[src/rtl/uart_tx_scheduler.sv]
// uart_tx_scheduler: round-robin arbiter for four byte requesters feeding one
// UART transmit line. One frame = START, DATA_BITS data bits (LSB first),
// optional even parity bit, STOP_BITS stop bits; each bit is OVERSAMPLE
// sample_tick pulses long.
// Optional feature macro: UART_TX_PARITY_EN (adds an even-parity bit after DATA).
module uart_tx_scheduler #(
  parameter int unsigned DATA_BITS  = 8,
  parameter int unsigned OVERSAMPLE = 16,
  parameter int unsigned STOP_BITS  = 1
) (
  input  logic                   clk,
  input  logic                   reset,
  input  logic                   sample_tick,
  input  logic [3:0]             req,
  input  logic [4*DATA_BITS-1:0] data,
  output logic [3:0]             ack,
  output logic [1:0]             grant_id,
  output logic                   busy,
  output logic                   done,
  output logic                   tx
);

  localparam int unsigned TW = (OVERSAMPLE > 1) ? $clog2(OVERSAMPLE) : 1;
  localparam int unsigned BW = 4;
  localparam logic [TW-1:0] TICK_LAST = TW'(OVERSAMPLE - 1);
  localparam logic [BW-1:0] DATA_LAST = BW'(DATA_BITS - 1);
  localparam logic [BW-1:0] STOP_LAST = BW'(STOP_BITS - 1);

`ifdef UART_TX_PARITY_EN
  typedef enum logic [2:0] {IDLE, START, DATA, PARITY, STOP} state_t;
`else
  typedef enum logic [2:0] {IDLE, START, DATA, STOP} state_t;
`endif

  state_t                 state_q, state_d;
  logic [TW-1:0]          tick_q, tick_d;
  logic [BW-1:0]          bit_q, bit_d;
  logic [DATA_BITS-1:0]   shift_q, shift_d;
  logic [1:0]             rr_q, rr_d;
  logic [3:0]             ack_q, ack_d;
  logic [1:0]             grant_q, grant_d;
  logic                   busy_q, busy_d;
  logic                   done_q, done_d;
  logic                   tx_q, tx_d;
`ifdef UART_TX_PARITY_EN
  logic                   parity_q, parity_d;
`endif

  logic                   bit_end;
  logic                   pick_found;
  logic [1:0]             pick_id;
  logic [1:0]             cand;
  logic [DATA_BITS-1:0]   lane [4];

  // Split the packed data bus into per-requester bytes.
  for (genvar i = 0; i < 4; i++) begin : g_lane
    assign lane[i] = data[i*DATA_BITS +: DATA_BITS];
  end

  // Round-robin pick: first pending requester at or after rr_ptr, wrapping.
  always_comb begin
    pick_found = 1'b0;
    pick_id    = 2'd0;
    cand       = 2'd0;
    for (int k = 0; k < 4; k++) begin
      cand = rr_q + 2'(k);
      if (!pick_found && req[cand]) begin
        pick_found = 1'b1;
        pick_id    = cand;
      end
    end
  end

  // Next-state, bit timing and registered-output computation.
  always_comb begin
    state_d  = state_q;
    tick_d   = tick_q;
    bit_d    = bit_q;
    shift_d  = shift_q;
    rr_d     = rr_q;
    ack_d    = 4'b0000;
    grant_d  = grant_q;
    done_d   = 1'b0;
`ifdef UART_TX_PARITY_EN
    parity_d = parity_q;
`endif
    bit_end  = sample_tick && (tick_q == TICK_LAST);

    // Ticks only count once a bit is in progress; each bit end restarts the count.
    if (state_q != IDLE && sample_tick) begin
      tick_d = bit_end ? '0 : tick_q + TW'(1);
    end

    case (state_q)
      IDLE: begin
        if (pick_found) begin
          state_d  = START;
          shift_d  = lane[pick_id];
          ack_d    = 4'b0001 << pick_id;
          grant_d  = pick_id;
          rr_d     = pick_id + 2'd1;
          tick_d   = '0;
          bit_d    = '0;
`ifdef UART_TX_PARITY_EN
          parity_d = ^lane[pick_id];
`endif
        end
      end
      START: begin
        if (bit_end) begin
          state_d = DATA;
          bit_d   = '0;
        end
      end
      DATA: begin
        if (bit_end) begin
          shift_d = shift_q >> 1;
          if (bit_q == DATA_LAST) begin
            bit_d   = '0;
`ifdef UART_TX_PARITY_EN
            state_d = PARITY;
`else
            state_d = STOP;
`endif
          end else begin
            bit_d = bit_q + BW'(1);
          end
        end
      end
`ifdef UART_TX_PARITY_EN
      PARITY: begin
        if (bit_end) begin
          state_d = STOP;
          bit_d   = '0;
        end
      end
`endif
      STOP: begin
        if (bit_end) begin
          if (bit_q == STOP_LAST) begin
            state_d = IDLE;
            done_d  = 1'b1;
            bit_d   = '0;
          end else begin
            bit_d = bit_q + BW'(1);
          end
        end
      end
      default: state_d = IDLE;
    endcase

    busy_d = (state_d != IDLE);
    case (state_d)
      START:   tx_d = 1'b0;
      DATA:    tx_d = shift_d[0];
`ifdef UART_TX_PARITY_EN
      PARITY:  tx_d = parity_d;
`endif
      default: tx_d = 1'b1;
    endcase
  end

  // State and output registers; reset aborts any frame and idles the line.
  always_ff @(posedge clk or posedge reset) begin
    if (reset) begin
      state_q  <= IDLE;
      tick_q   <= '0;
      bit_q    <= '0;
      shift_q  <= '0;
      rr_q     <= 2'd0;
      ack_q    <= 4'b0000;
      grant_q  <= 2'd0;
      busy_q   <= 1'b0;
      done_q   <= 1'b0;
      tx_q     <= 1'b1;
`ifdef UART_TX_PARITY_EN
      parity_q <= 1'b0;
`endif
    end else begin
      state_q  <= state_d;
      tick_q   <= tick_d;
      bit_q    <= bit_d;
      shift_q  <= shift_d;
      rr_q     <= rr_d;
      ack_q    <= ack_d;
      grant_q  <= grant_d;
      busy_q   <= busy_d;
      done_q   <= done_d;
      tx_q     <= tx_d;
`ifdef UART_TX_PARITY_EN
      parity_q <= parity_d;
`endif
    end
  end

  assign ack      = ack_q;
  assign grant_id = grant_q;
  assign busy     = busy_q;
  assign done     = done_q;
  assign tx       = tx_q;

endmodule
[config.mk]
export PLATFORM = asap7
export DESIGN_NAME = uart_tx_scheduler
export DESIGN_NICKNAME = d
export VERILOG_FILES = /design/src/rtl/uart_tx_scheduler.sv
export SDC_FILE = /design/constraint.sdc
export NUM_CORES = 1
export LEC_CHECK = 0
export BUFFER_PORTS_ARGS = -buffer_cell BUFx4_ASAP7_75t_R
export CAP_MARGIN = 5
export CORE_MARGIN = 1.2
export CORE_UTILIZATION = 45
export CORNER = TC
export CTS_CLUSTER_SIZE = 10
export DETAILED_ROUTE_END_ITERATION = 12
export PLACE_DENSITY = 0.75
export SKIP_CTS_REPAIR_TIMING = 1
export SLEW_MARGIN = 20
export SYNTH_ARGS = -nofsm -noshare
export SYNTH_HDL_FRONTEND = slang
export SYNTH_SLANG_ARGS = --single-unit
[constraint.sdc]
# times in ps, capacitances in fF
create_clock -name clk -period 271 [get_ports clk]
set_clock_uncertainty 5 [all_clocks]
set_input_delay 13.55 -clock clk [delete_from_list [all_inputs] [get_ports clk]]
set_output_delay 13.55 -clock clk [all_outputs]
set_load 1 [all_outputs]
==> results of run 1 <==
==> how the worst min path moves through the flow <==
stage | end | slack, ps | cells after the start
4_1_cts | busy | -7 | 2
2_1_floorplan | shift_q[7] | 33 | 3
3_5_place_dp | busy | 49 | 2
6_report | shift_q[0] | 8 | 3
5_1_grt | shift_q[0] | 3 | 3
3_3_place_gp | busy | 49 | 2
==> flip-flops by register name, summed over array words and instances (netlist names) <==
signal and cells:
state_q 2, done 1, shift_q 8, tick_q 4
rr_q 2, bit_q 4, grant_id 2, tx 1
busy 1, ack 4
==> placed cells by master, fill, tap and decap left out, types with 10 or more instances in the layout <==
cell and count:
AO21x1 12, BUFx3 18, TIEHIx1 29, DFFASRHQNx1 29, AOI21x1 19, AND2x2 10
INVx1 26, BUFx4 47, OA211x2 15
==> cell usage after synthesis <==
cell and instances:
NAND2x1 6, AOI211x1 8, BUFx3 2, NOR2x1 8
BUFx2 6, INVx1 27, OA211x2 15, OA21x2 8
OR3x1 5, AND2x2 11, OR4x1 6, OAI21x1 6
AOI21x1 19, NAND3x1 1, XOR2x2 1, TIEHIx1 1
AO21x1 12, INVx2 2, XNOR2x2 1, BUFx6f 2
OR2x2 2, OAI22x1 1, AND3x1 6, AND3x4 1
DFFASRHQNx1 29, AND4x1 1, AO221x1 8, AND4x2 1
==> per-layer routing <==
| metal | part of all wire | vias to the layer above | track usage |
|---|---|---|---|
| M1 | - | 851 | - |
| M2 | 0.36 | 1134 | 0.1416 |
| M3 | 0.48 | 109 | 0.1225 |
| M4 | 0.12 | 22 | 0.03446 |
| M5 | 0.040 | 0 | 0.02290 |
| M6 | 0 | 0 | 0 |
| M7 | 0 | - | 0 |
==> layout make-up <==
type	count	area share
sequential	29	0.2972
clock buffer	7	0.01655
timing repair buffer	69	0.1860
inverter	29	0.03547
tap	56	0.04415
tie	29	0.03429
multi-input combinational	127	0.3863
==> worst max-delay path, delay by kind of cell, from the launching register on <==
kind                   cells  cell delay (ps)
and+or+nand+nor            1               29
AOI/OAI and AO/OA          5              105
buffers and inverters      1               33
DFF                        1               78
==> where the power goes <==
group	switching, W	internal (W)
registers	0.0000299	0.000171
logic	0.000138	0.000147
clock network	0.0000396	0.0000347
==> through the flow <==
stage / hold WS [ps] / cells / setup TNS (ps) / worst slack [ps]
floorplan: 32.91 / 224 / -105.8 / -19.81
global placement: 49.02 / 336 / 0 / 9.298
detailed placement: 49.43 / 336 / 0 / 5.316
CTS: -7.023 / 343 / 0 / 3.078
global route: 3.295 / 346 / -45.19 / -6.559
finish: 7.603 / 346 / 0 / 0.7438
==> logic make-up after synthesis <==
logic type                count (synthesis)
AOI/OAI and AO/OA                        77
other                                     1
DFF                                      29
xor gates and xnor gates                  2
buffers and inverters                    39
and+or+nand+nor                          48
==> results.cfg, run 1 <==
[critical_path]
path_common_cell = AO21x1
slowest_delay_ps = 78
worstSetupPathType = reg2reg
cp_slowest_cell = DFFASRHQNx1
rr_worst_depth = 7
crit_path_max_fanout = 9
r2r-start = rr_q[1]
r2r_setup_slack_ps = 0.7
cp-startpoint = rr_q[1]
crit_end = shift_q[7]
critical_path.cell_chain = AND2x2, AO21x1, AO221x1, BUFx3, AOI211x1, AO21x1, OAI21x1
critPathLaunchType = register
r2r-end = shift_q[7]
end_kind = register
required_ps = 295
arrival_ps = 295

[global_route]
grt_max_degree = 20
grt_pass1_vias = 1998
grt-ovfl-total = 0
grt_pass1_wl_um = 868
track_usage = 0.06545

[logic_synthesis]
syn_area_um2 = 27.32
ys_seq_elements = 29
synth.top_cell.area_share = 0.4023
synthAdderAreaFrac = 0
syn_avg_cell_area_um2 = 0.1394
yosysWarnings = 1
synth-seq-area-share = 0.4023
synth.area.top_cells = DFFASRHQNx1, AOI21x1, OA211x2, AOI211x1, INVx1
synth_compound_area_frac = 0.3383
syn-instance-count = 196
synth_comb_area_leader = compound AO/OA/AOI/OAI gates
synth-xor-area-share = 0.01174
synthSimpleGateAreaFrac = 0.1654
yosys.area.top_type = DFFASRHQNx1
synth_cell_types = 28

[power_and_ir_drop]
ir_drop_mv = 3.949
p_total_w = 0.0005604
power.leakage_nw = 29.40
powerDensity_nw_per_um2 = 15150

[clock_tree]
cts.sinks = 29
cts_tree = built
htreeDepth = 2
cts.path.max_buffers = 2
cts_root_buf = BUFx2
clkLatencyLatePin_ps = 48
numCtsBuffers = 5
clkTransAtPathRegs_ps = 26

[hold_path]
hold_path.class = in2reg
hold_start = data[8]

[cells_and_area]
fillers = 324
final_util = 0.6336
post-route-cell-area_um2 = 36.99
diodes = 0
syn_to_final_growth_pct = 35.38
nets = 329
multiInputGateArea_um2 = 14.29
drive_gt1_frac = 0.4138
ff_latch_area_um2 = 10.99

[floorplanning]
io_pins = 48
die_area_um2 = 103.9
start_util = 0.4680
die_width_um = 10.19
chipHeight_um = 10.19
core_um2 = 58.38
rows = 28

[detailed_routing]
route.detailed.drc = 0
route.m3.wl_um = 252
num_vias = 2116
ant_nets = 0
wire_per_inst_um = 1.517
wl_um = 525
drt_iter0_drc = 49
drtPass1Iterations = 3
m2Wirelength_um = 188
wl_m4_um = 63
vias_per_cell = 6.116

[timing]
hold_viol = 0
drv_slew = 0
rsz0062_at_grt = true
slew_headroom = 0.6103
worst_pin_slew_ps = 124.7
max_freq_ghz = 3.700
fin_crit_sh = 0.9973
setup_violations = 0
period_needed_ps = 270.3

[job]
cap_violations = 0

[placed_design]
hpwl_um = 431.6
gp_congestion = 0.5801
placed_cell_area_um2 = 35.97
portBuffers = 47

[status]
outcome = finished clean
Note: power is estimated with default switching activity, not from simulation.
==> run 2, diff against run 1 <==
--- a/config.mk
+++ b/config.mk
@@ -7,12 +7,14 @@
 export LEC_CHECK = 0
 export BUFFER_PORTS_ARGS = -buffer_cell BUFx4_ASAP7_75t_R
 export CAP_MARGIN = 5
+export CELL_PAD_IN_SITES_DETAIL_PLACEMENT = 1
+export CELL_PAD_IN_SITES_GLOBAL_PLACEMENT = 1
 export CORE_MARGIN = 1.2
-export CORE_UTILIZATION = 45
+export CORE_UTILIZATION = 39
 export CORNER = TC
 export CTS_CLUSTER_SIZE = 10
 export DETAILED_ROUTE_END_ITERATION = 12
-export PLACE_DENSITY = 0.75
+export PLACE_DENSITY = 0.81
 export SKIP_CTS_REPAIR_TIMING = 1
 export SLEW_MARGIN = 20
 export SYNTH_ARGS = -nofsm -noshare
==> run 2 against run 1 <==
  * Largest cell class unchanged
  * Die area rose by 12%
  * Critical endpoint is now shift_q[3]
  * Clock power rose by 8.8%
  * Global-route usage rose by 0.12 points
  * Maximum frequency rose by 2.4%
  * Critical path depth did not move
==> results.cfg, run 2 (synthesis results as in run 1) <==
[timing]
slew_headroom = 0.7141
setup_violations = 0
drv_slew = 0
hold_viol = 0
fin_crit_sh = 0.9742
worst_pin_slew_ps = 91.49
finalSetupTns_ps = 0
period_needed_ps = 264.0
max_freq_ghz = 3.788

[global_route]
track_usage = 0.06666
grt_pass1_wl_um = 992
grt-ovfl-total = 0
grt_max_degree = 30
grt_pass1_vias = 2190

[detailed_routing]
drtPass1Iterations = 2
vias_per_cell = 6.273
drt_iter0_drc = 41
route.m3.wl_um = 302
ant_nets = 0
m2Wirelength_um = 230
wl_um = 614
wire_per_inst_um = 1.730
wl_m4_um = 53
route.detailed.drc = 0
num_vias = 2227

[cells_and_area]
diodes = 0
syn_to_final_growth_pct = 36.71
final_cell_mix = BUFx4, DFFASRHQNx1, TIEHIx1
largest_reg_flops = 8
layout_commonest_cell = BUFx4
nets = 333
final_util = 0.5545
fin_cells = 355
fillers = 509
ff_latch_area_um2 = 10.99
drive_gt1_frac = 0.4169
post-route-cell-area_um2 = 37.35
regMostFlops = shift_q
multiInputGateArea_um2 = 14.14

[clock_tree]
htreeDepth = 2
clkTransAtPathRegs_ps = 30
cts_tree = built
cts_root_buf = BUFx2
cts.path.max_buffers = 2
clkLatencyLatePin_ps = 50
numCtsBuffers = 5
cts.sinks = 29

[critical_path]
critPathLaunchType = register
worstSetupPathType = reg2reg
rr_worst_depth = 7
required_ps = 309
r2r_setup_slack_ps = 7
cp-startpoint = rr_q[1]
arrival_ps = 302
r2r-end = shift_q[3]
crit_end = shift_q[3]
crit_path_max_fanout = 10
end_kind = register
r2r-start = rr_q[1]

[power_and_ir_drop]
power.leakage_nw = 29.76
ir_drop_mv = 3.082
powerDensity_nw_per_um2 = 15280
p_total_w = 0.0005707

[job]
cap_violations = 0

[placed_design]
gp_congestion = 0.5082
place_inst = 342
hpwl_um = 487.5
portBuffers = 47
placed_cell_area_um2 = 36.26

[floorplanning]
io_pins = 48
die_area_um2 = 116.0
die_width_um = 10.77
rows = 30
start_util = 0.4056
core_um2 = 67.36
chipHeight_um = 10.77

[hold_path]
hold_path.class = in2reg

[status]
outcome = finished clean
-- run 2: cell count changes in the layout (fill, tap and decap cells not counted) --
cell,delta
OR2x2,+1
BUFx3,+3
INVx3,+1
BUFx2,+1
NAND2x1,+1
INVx1,+1
NAND2x2,-1
OR2x6,-1
INVx2,-1
-- run 2: routing by layer --
layer / track usage / part of all wire
M3: 0.1357 / 0.49
M4: 0.02852 / 0.086
M2: 0.1383 / 0.37
M5: 0.02256 / 0.046
M7: 0 / 0
M6: 0 / 0
-- run 2: report_power, final --
part	total, W	switching, W	internal [W]
sequential	0.000200	0.0000287	0.000171
combinational	0.000290	0.000143	0.000148
clock	0.0000807	0.0000445	0.0000361
-- run 2: worst min path at each step --
| stage | end | slack, ps | startpoint | cells past startpoint |
|---|---|---|---|---|
| floorplan | shift_q[7] | 33 | data[7] | 3 |
| global placement | tick_q[2] | 55 | reset | 3 |
| detailed placement | tick_q[3] | 55 | reset | 3 |
| CTS | bit_q[1] | -5 | reset | 3 |
| global route | shift_q[7] | 0.4 | data[15] | 4 |
| finish | shift_q[7] | 1 | data[15] | 4 |
-- run 2: worst max-delay path: stages (launching register included) --
cell         delay [ps]
DFFASRHQNx1          75
AND2x2               30
AO21x1               21
AO221x1              36
BUFx6f               27
AOI211x1             20
AOI21x1              12
AO221x1              30
-- run 2: cell type report --
class | count | area share
inverters | 29 | 0.03474
tie cells | 29 | 0.03396
flip-flops and latches | 29 | 0.2943
repair buffers | 73 | 0.1932
clock inverters | 1 | 0.001952
clock buffers | 7 | 0.01639
well taps | 60 | 0.04684
multi-input cells | 127 | 0.3786
-- run 2: metrics by stage --
stage | setup slack, ps | hold WS [ps]
floorplan | -19.81 | 32.91
global placement | 8.568 | 54.86
detailed placement | 0.5754 | 55.04
CTS | -1.894 | -4.536
global route | -2.454 | 0.4346
finish | 6.988 | 1.269
==> run 3, diff against run 2 <==
--- a/config.mk
+++ b/config.mk
@@ -6,9 +6,10 @@
 export NUM_CORES = 1
 export LEC_CHECK = 0
 export BUFFER_PORTS_ARGS = -buffer_cell BUFx4_ASAP7_75t_R
-export CAP_MARGIN = 5
+export CAP_MARGIN = 30
 export CELL_PAD_IN_SITES_DETAIL_PLACEMENT = 1
 export CELL_PAD_IN_SITES_GLOBAL_PLACEMENT = 1
+export CORE_ASPECT_RATIO = 1.25
 export CORE_MARGIN = 1.2
 export CORE_UTILIZATION = 39
 export CORNER = TC
==> run 3 against run 2 <==
  * Final cell count is 2.5% higher
  * Critical path depth stayed put
  * Count of clock-buffer cells in the layout is 1 higher
  * Non-clock buffer count is 1 higher
  * Via count is 4.2% lower
  * First-iteration DRC count is 83% higher
  * Sequential share of layout area is 0.47 points lower
  * Sequential power hardly changed
  * Register-to-register slack hardly changed
  * Die area is 0.21% higher
  * Core utilization is 0.45 points higher
  * Critical endpoint is now shift_q[6]
==> results.cfg, run 3 (synthesis results as in run 1) <==
[status]
outcome = finished clean

[power_and_ir_drop]
power.leakage_nw = 30.48
p_total_w = 0.0005953
ir_drop_mv = 3.100
powerDensity_nw_per_um2 = 15680

[job]
cap_violations = 0

[global_route]
grt-ovfl-total = 0
grt_util_m3 = 0.1477
track_usage = 0.06586
grt_max_degree = 19
grtUsagem2 = 0.1174
grt_pass1_wl_um = 1004
top_usage_layer = M3
grt_use_m4 = 0.02874
grt_pass1_vias = 2316

[timing]
hold_viol = 0
period_needed_ps = 265.2
finalSetupTns_ps = 0
worst_pin_slew_ps = 103.9
fin_crit_sh = 0.9787
setup_violations = 0
rsz0062_at_grt = true
slew_headroom = 0.6754
max_freq_ghz = 3.770
drv_slew = 0

[floorplanning]
die_area_um2 = 116.2
start_util = 0.4023
die_width_um = 9.886
core_um2 = 67.91
chipHeight_um = 11.76
rows = 34
io_pins = 48

[clock_tree]
clkTransAtPathRegs_ps = 30
cts_tree = built
cts_root_buf = BUFx2
clkLatencyLatePin_ps = 50
cts.path.max_buffers = 2
cts.sinks = 29
numCtsBuffers = 5
htreeDepth = 2

[critical_path]
worstSetupPathType = reg2reg
end_kind = register
r2r_setup_slack_ps = 6
critPathLaunchType = register
r2r-start = rr_q[1]
rr_worst_depth = 7
r2r-end = shift_q[6]
required_ps = 298
crit_path_max_fanout = 15
arrival_ps = 292

[detailed_routing]
num_vias = 2134
vias_per_cell = 5.863
wl_um = 587
drt_iter0_drc = 75
route.detailed.drc = 0
ant_nets = 0
wire_per_inst_um = 1.613
drtPass1Iterations = 4

[cells_and_area]
regMostFlops = shift_q
diodes = 0
syn_to_final_growth_pct = 38.95
drive_gt1_frac = 0.4189
largest_reg_flops = 8
final_cell_mix = BUFx4, DFFASRHQNx1, TIEHIx1
nets = 334
layout_commonest_cell = BUFx4

[placed_design]
hpwl_um = 503.1
portBuffers = 47
gp_congestion = 0.5664

[hold_path]
hold_path.class = in2async
-- run 3: cell types whose count changed in the layout (fill, tap and decap cells not counted) --
| cell | delta |
|---|---|
| BUFx10 | +1 |
| BUFx6f | +1 |
| INVx3 | -1 |
| BUFx2 | -1 |
| BUFx8 | +1 |
-- run 3: worst max-delay path by stage --
stage	cells past startpoint	startpoint	endpoint	slack [ps]
2_1_floorplan	7	rr_q[1]	shift_q[7]	-20
3_3_place_gp	7	rr_q[1]	shift_q[3]	11
3_5_place_dp	7	rr_q[1]	shift_q[2]	4
4_1_cts	7	rr_q[1]	shift_q[6]	-2
5_1_grt	7	rr_q[1]	shift_q[3]	-8
6_report	7	rr_q[1]	shift_q[6]	6
-- run 3: per-stage QoR --
step	std cells	worst slack, ps	cell area [µm²]	util	hold slack (ps)
6_report	364	5.769	37.97	0.5590	0.08334
5_1_grt	364	-8.205	37.97	0.5590	0.07717
4_1_cts	359	-1.908	37.56	0.5530	-16.30
3_5_place_dp	351	3.505	36.64	0.5395	43.18
3_3_place_gp	351	11.20	36.64	0.5395	42.35
2_1_floorplan	224	-19.81	28.74	-	32.91
-- run 3: power by group --
| group | total (W) | internal, W | switching (W) |
|---|---|---|---|
| clock network | 0.000104 | 0.0000587 | 0.0000449 |
| logic | 0.000292 | 0.000151 | 0.000141 |
| registers | 0.000200 | 0.000171 | 0.0000290 |
| total | 0.000595 | 0.000380 | 0.000215 |
-- run 3: per-layer routing --
metal / routed length, µm / part of all wire
M2: 201 / 0.34
M3: 316 / 0.54
M4: 40 / 0.068
M5: 29 / 0.049
M6: 0 / 0
M7: 0 / 0
-- run 3: critical path, cell delays in order (launching register included) --
cell	delay [ps]
DFFASRHQNx1	75
INVx1	23
AO21x1	21
AO221x1	33
BUFx6f	29
AOI211x1	16
AOI21x1	16
AO221x1	27
-- run 3: layout make-up --
type                            instances  area [µm²]
Inverter                               29       1.298
Multi-Input combinational cell        127       14.14
Tap cell                               68       1.983
Sequential cell                        29       10.99
Clock buffer                            8      0.9185
Timing Repair Buffer                   74       7.363
Tie cell                               29       1.268
Fill cell                             499       29.95
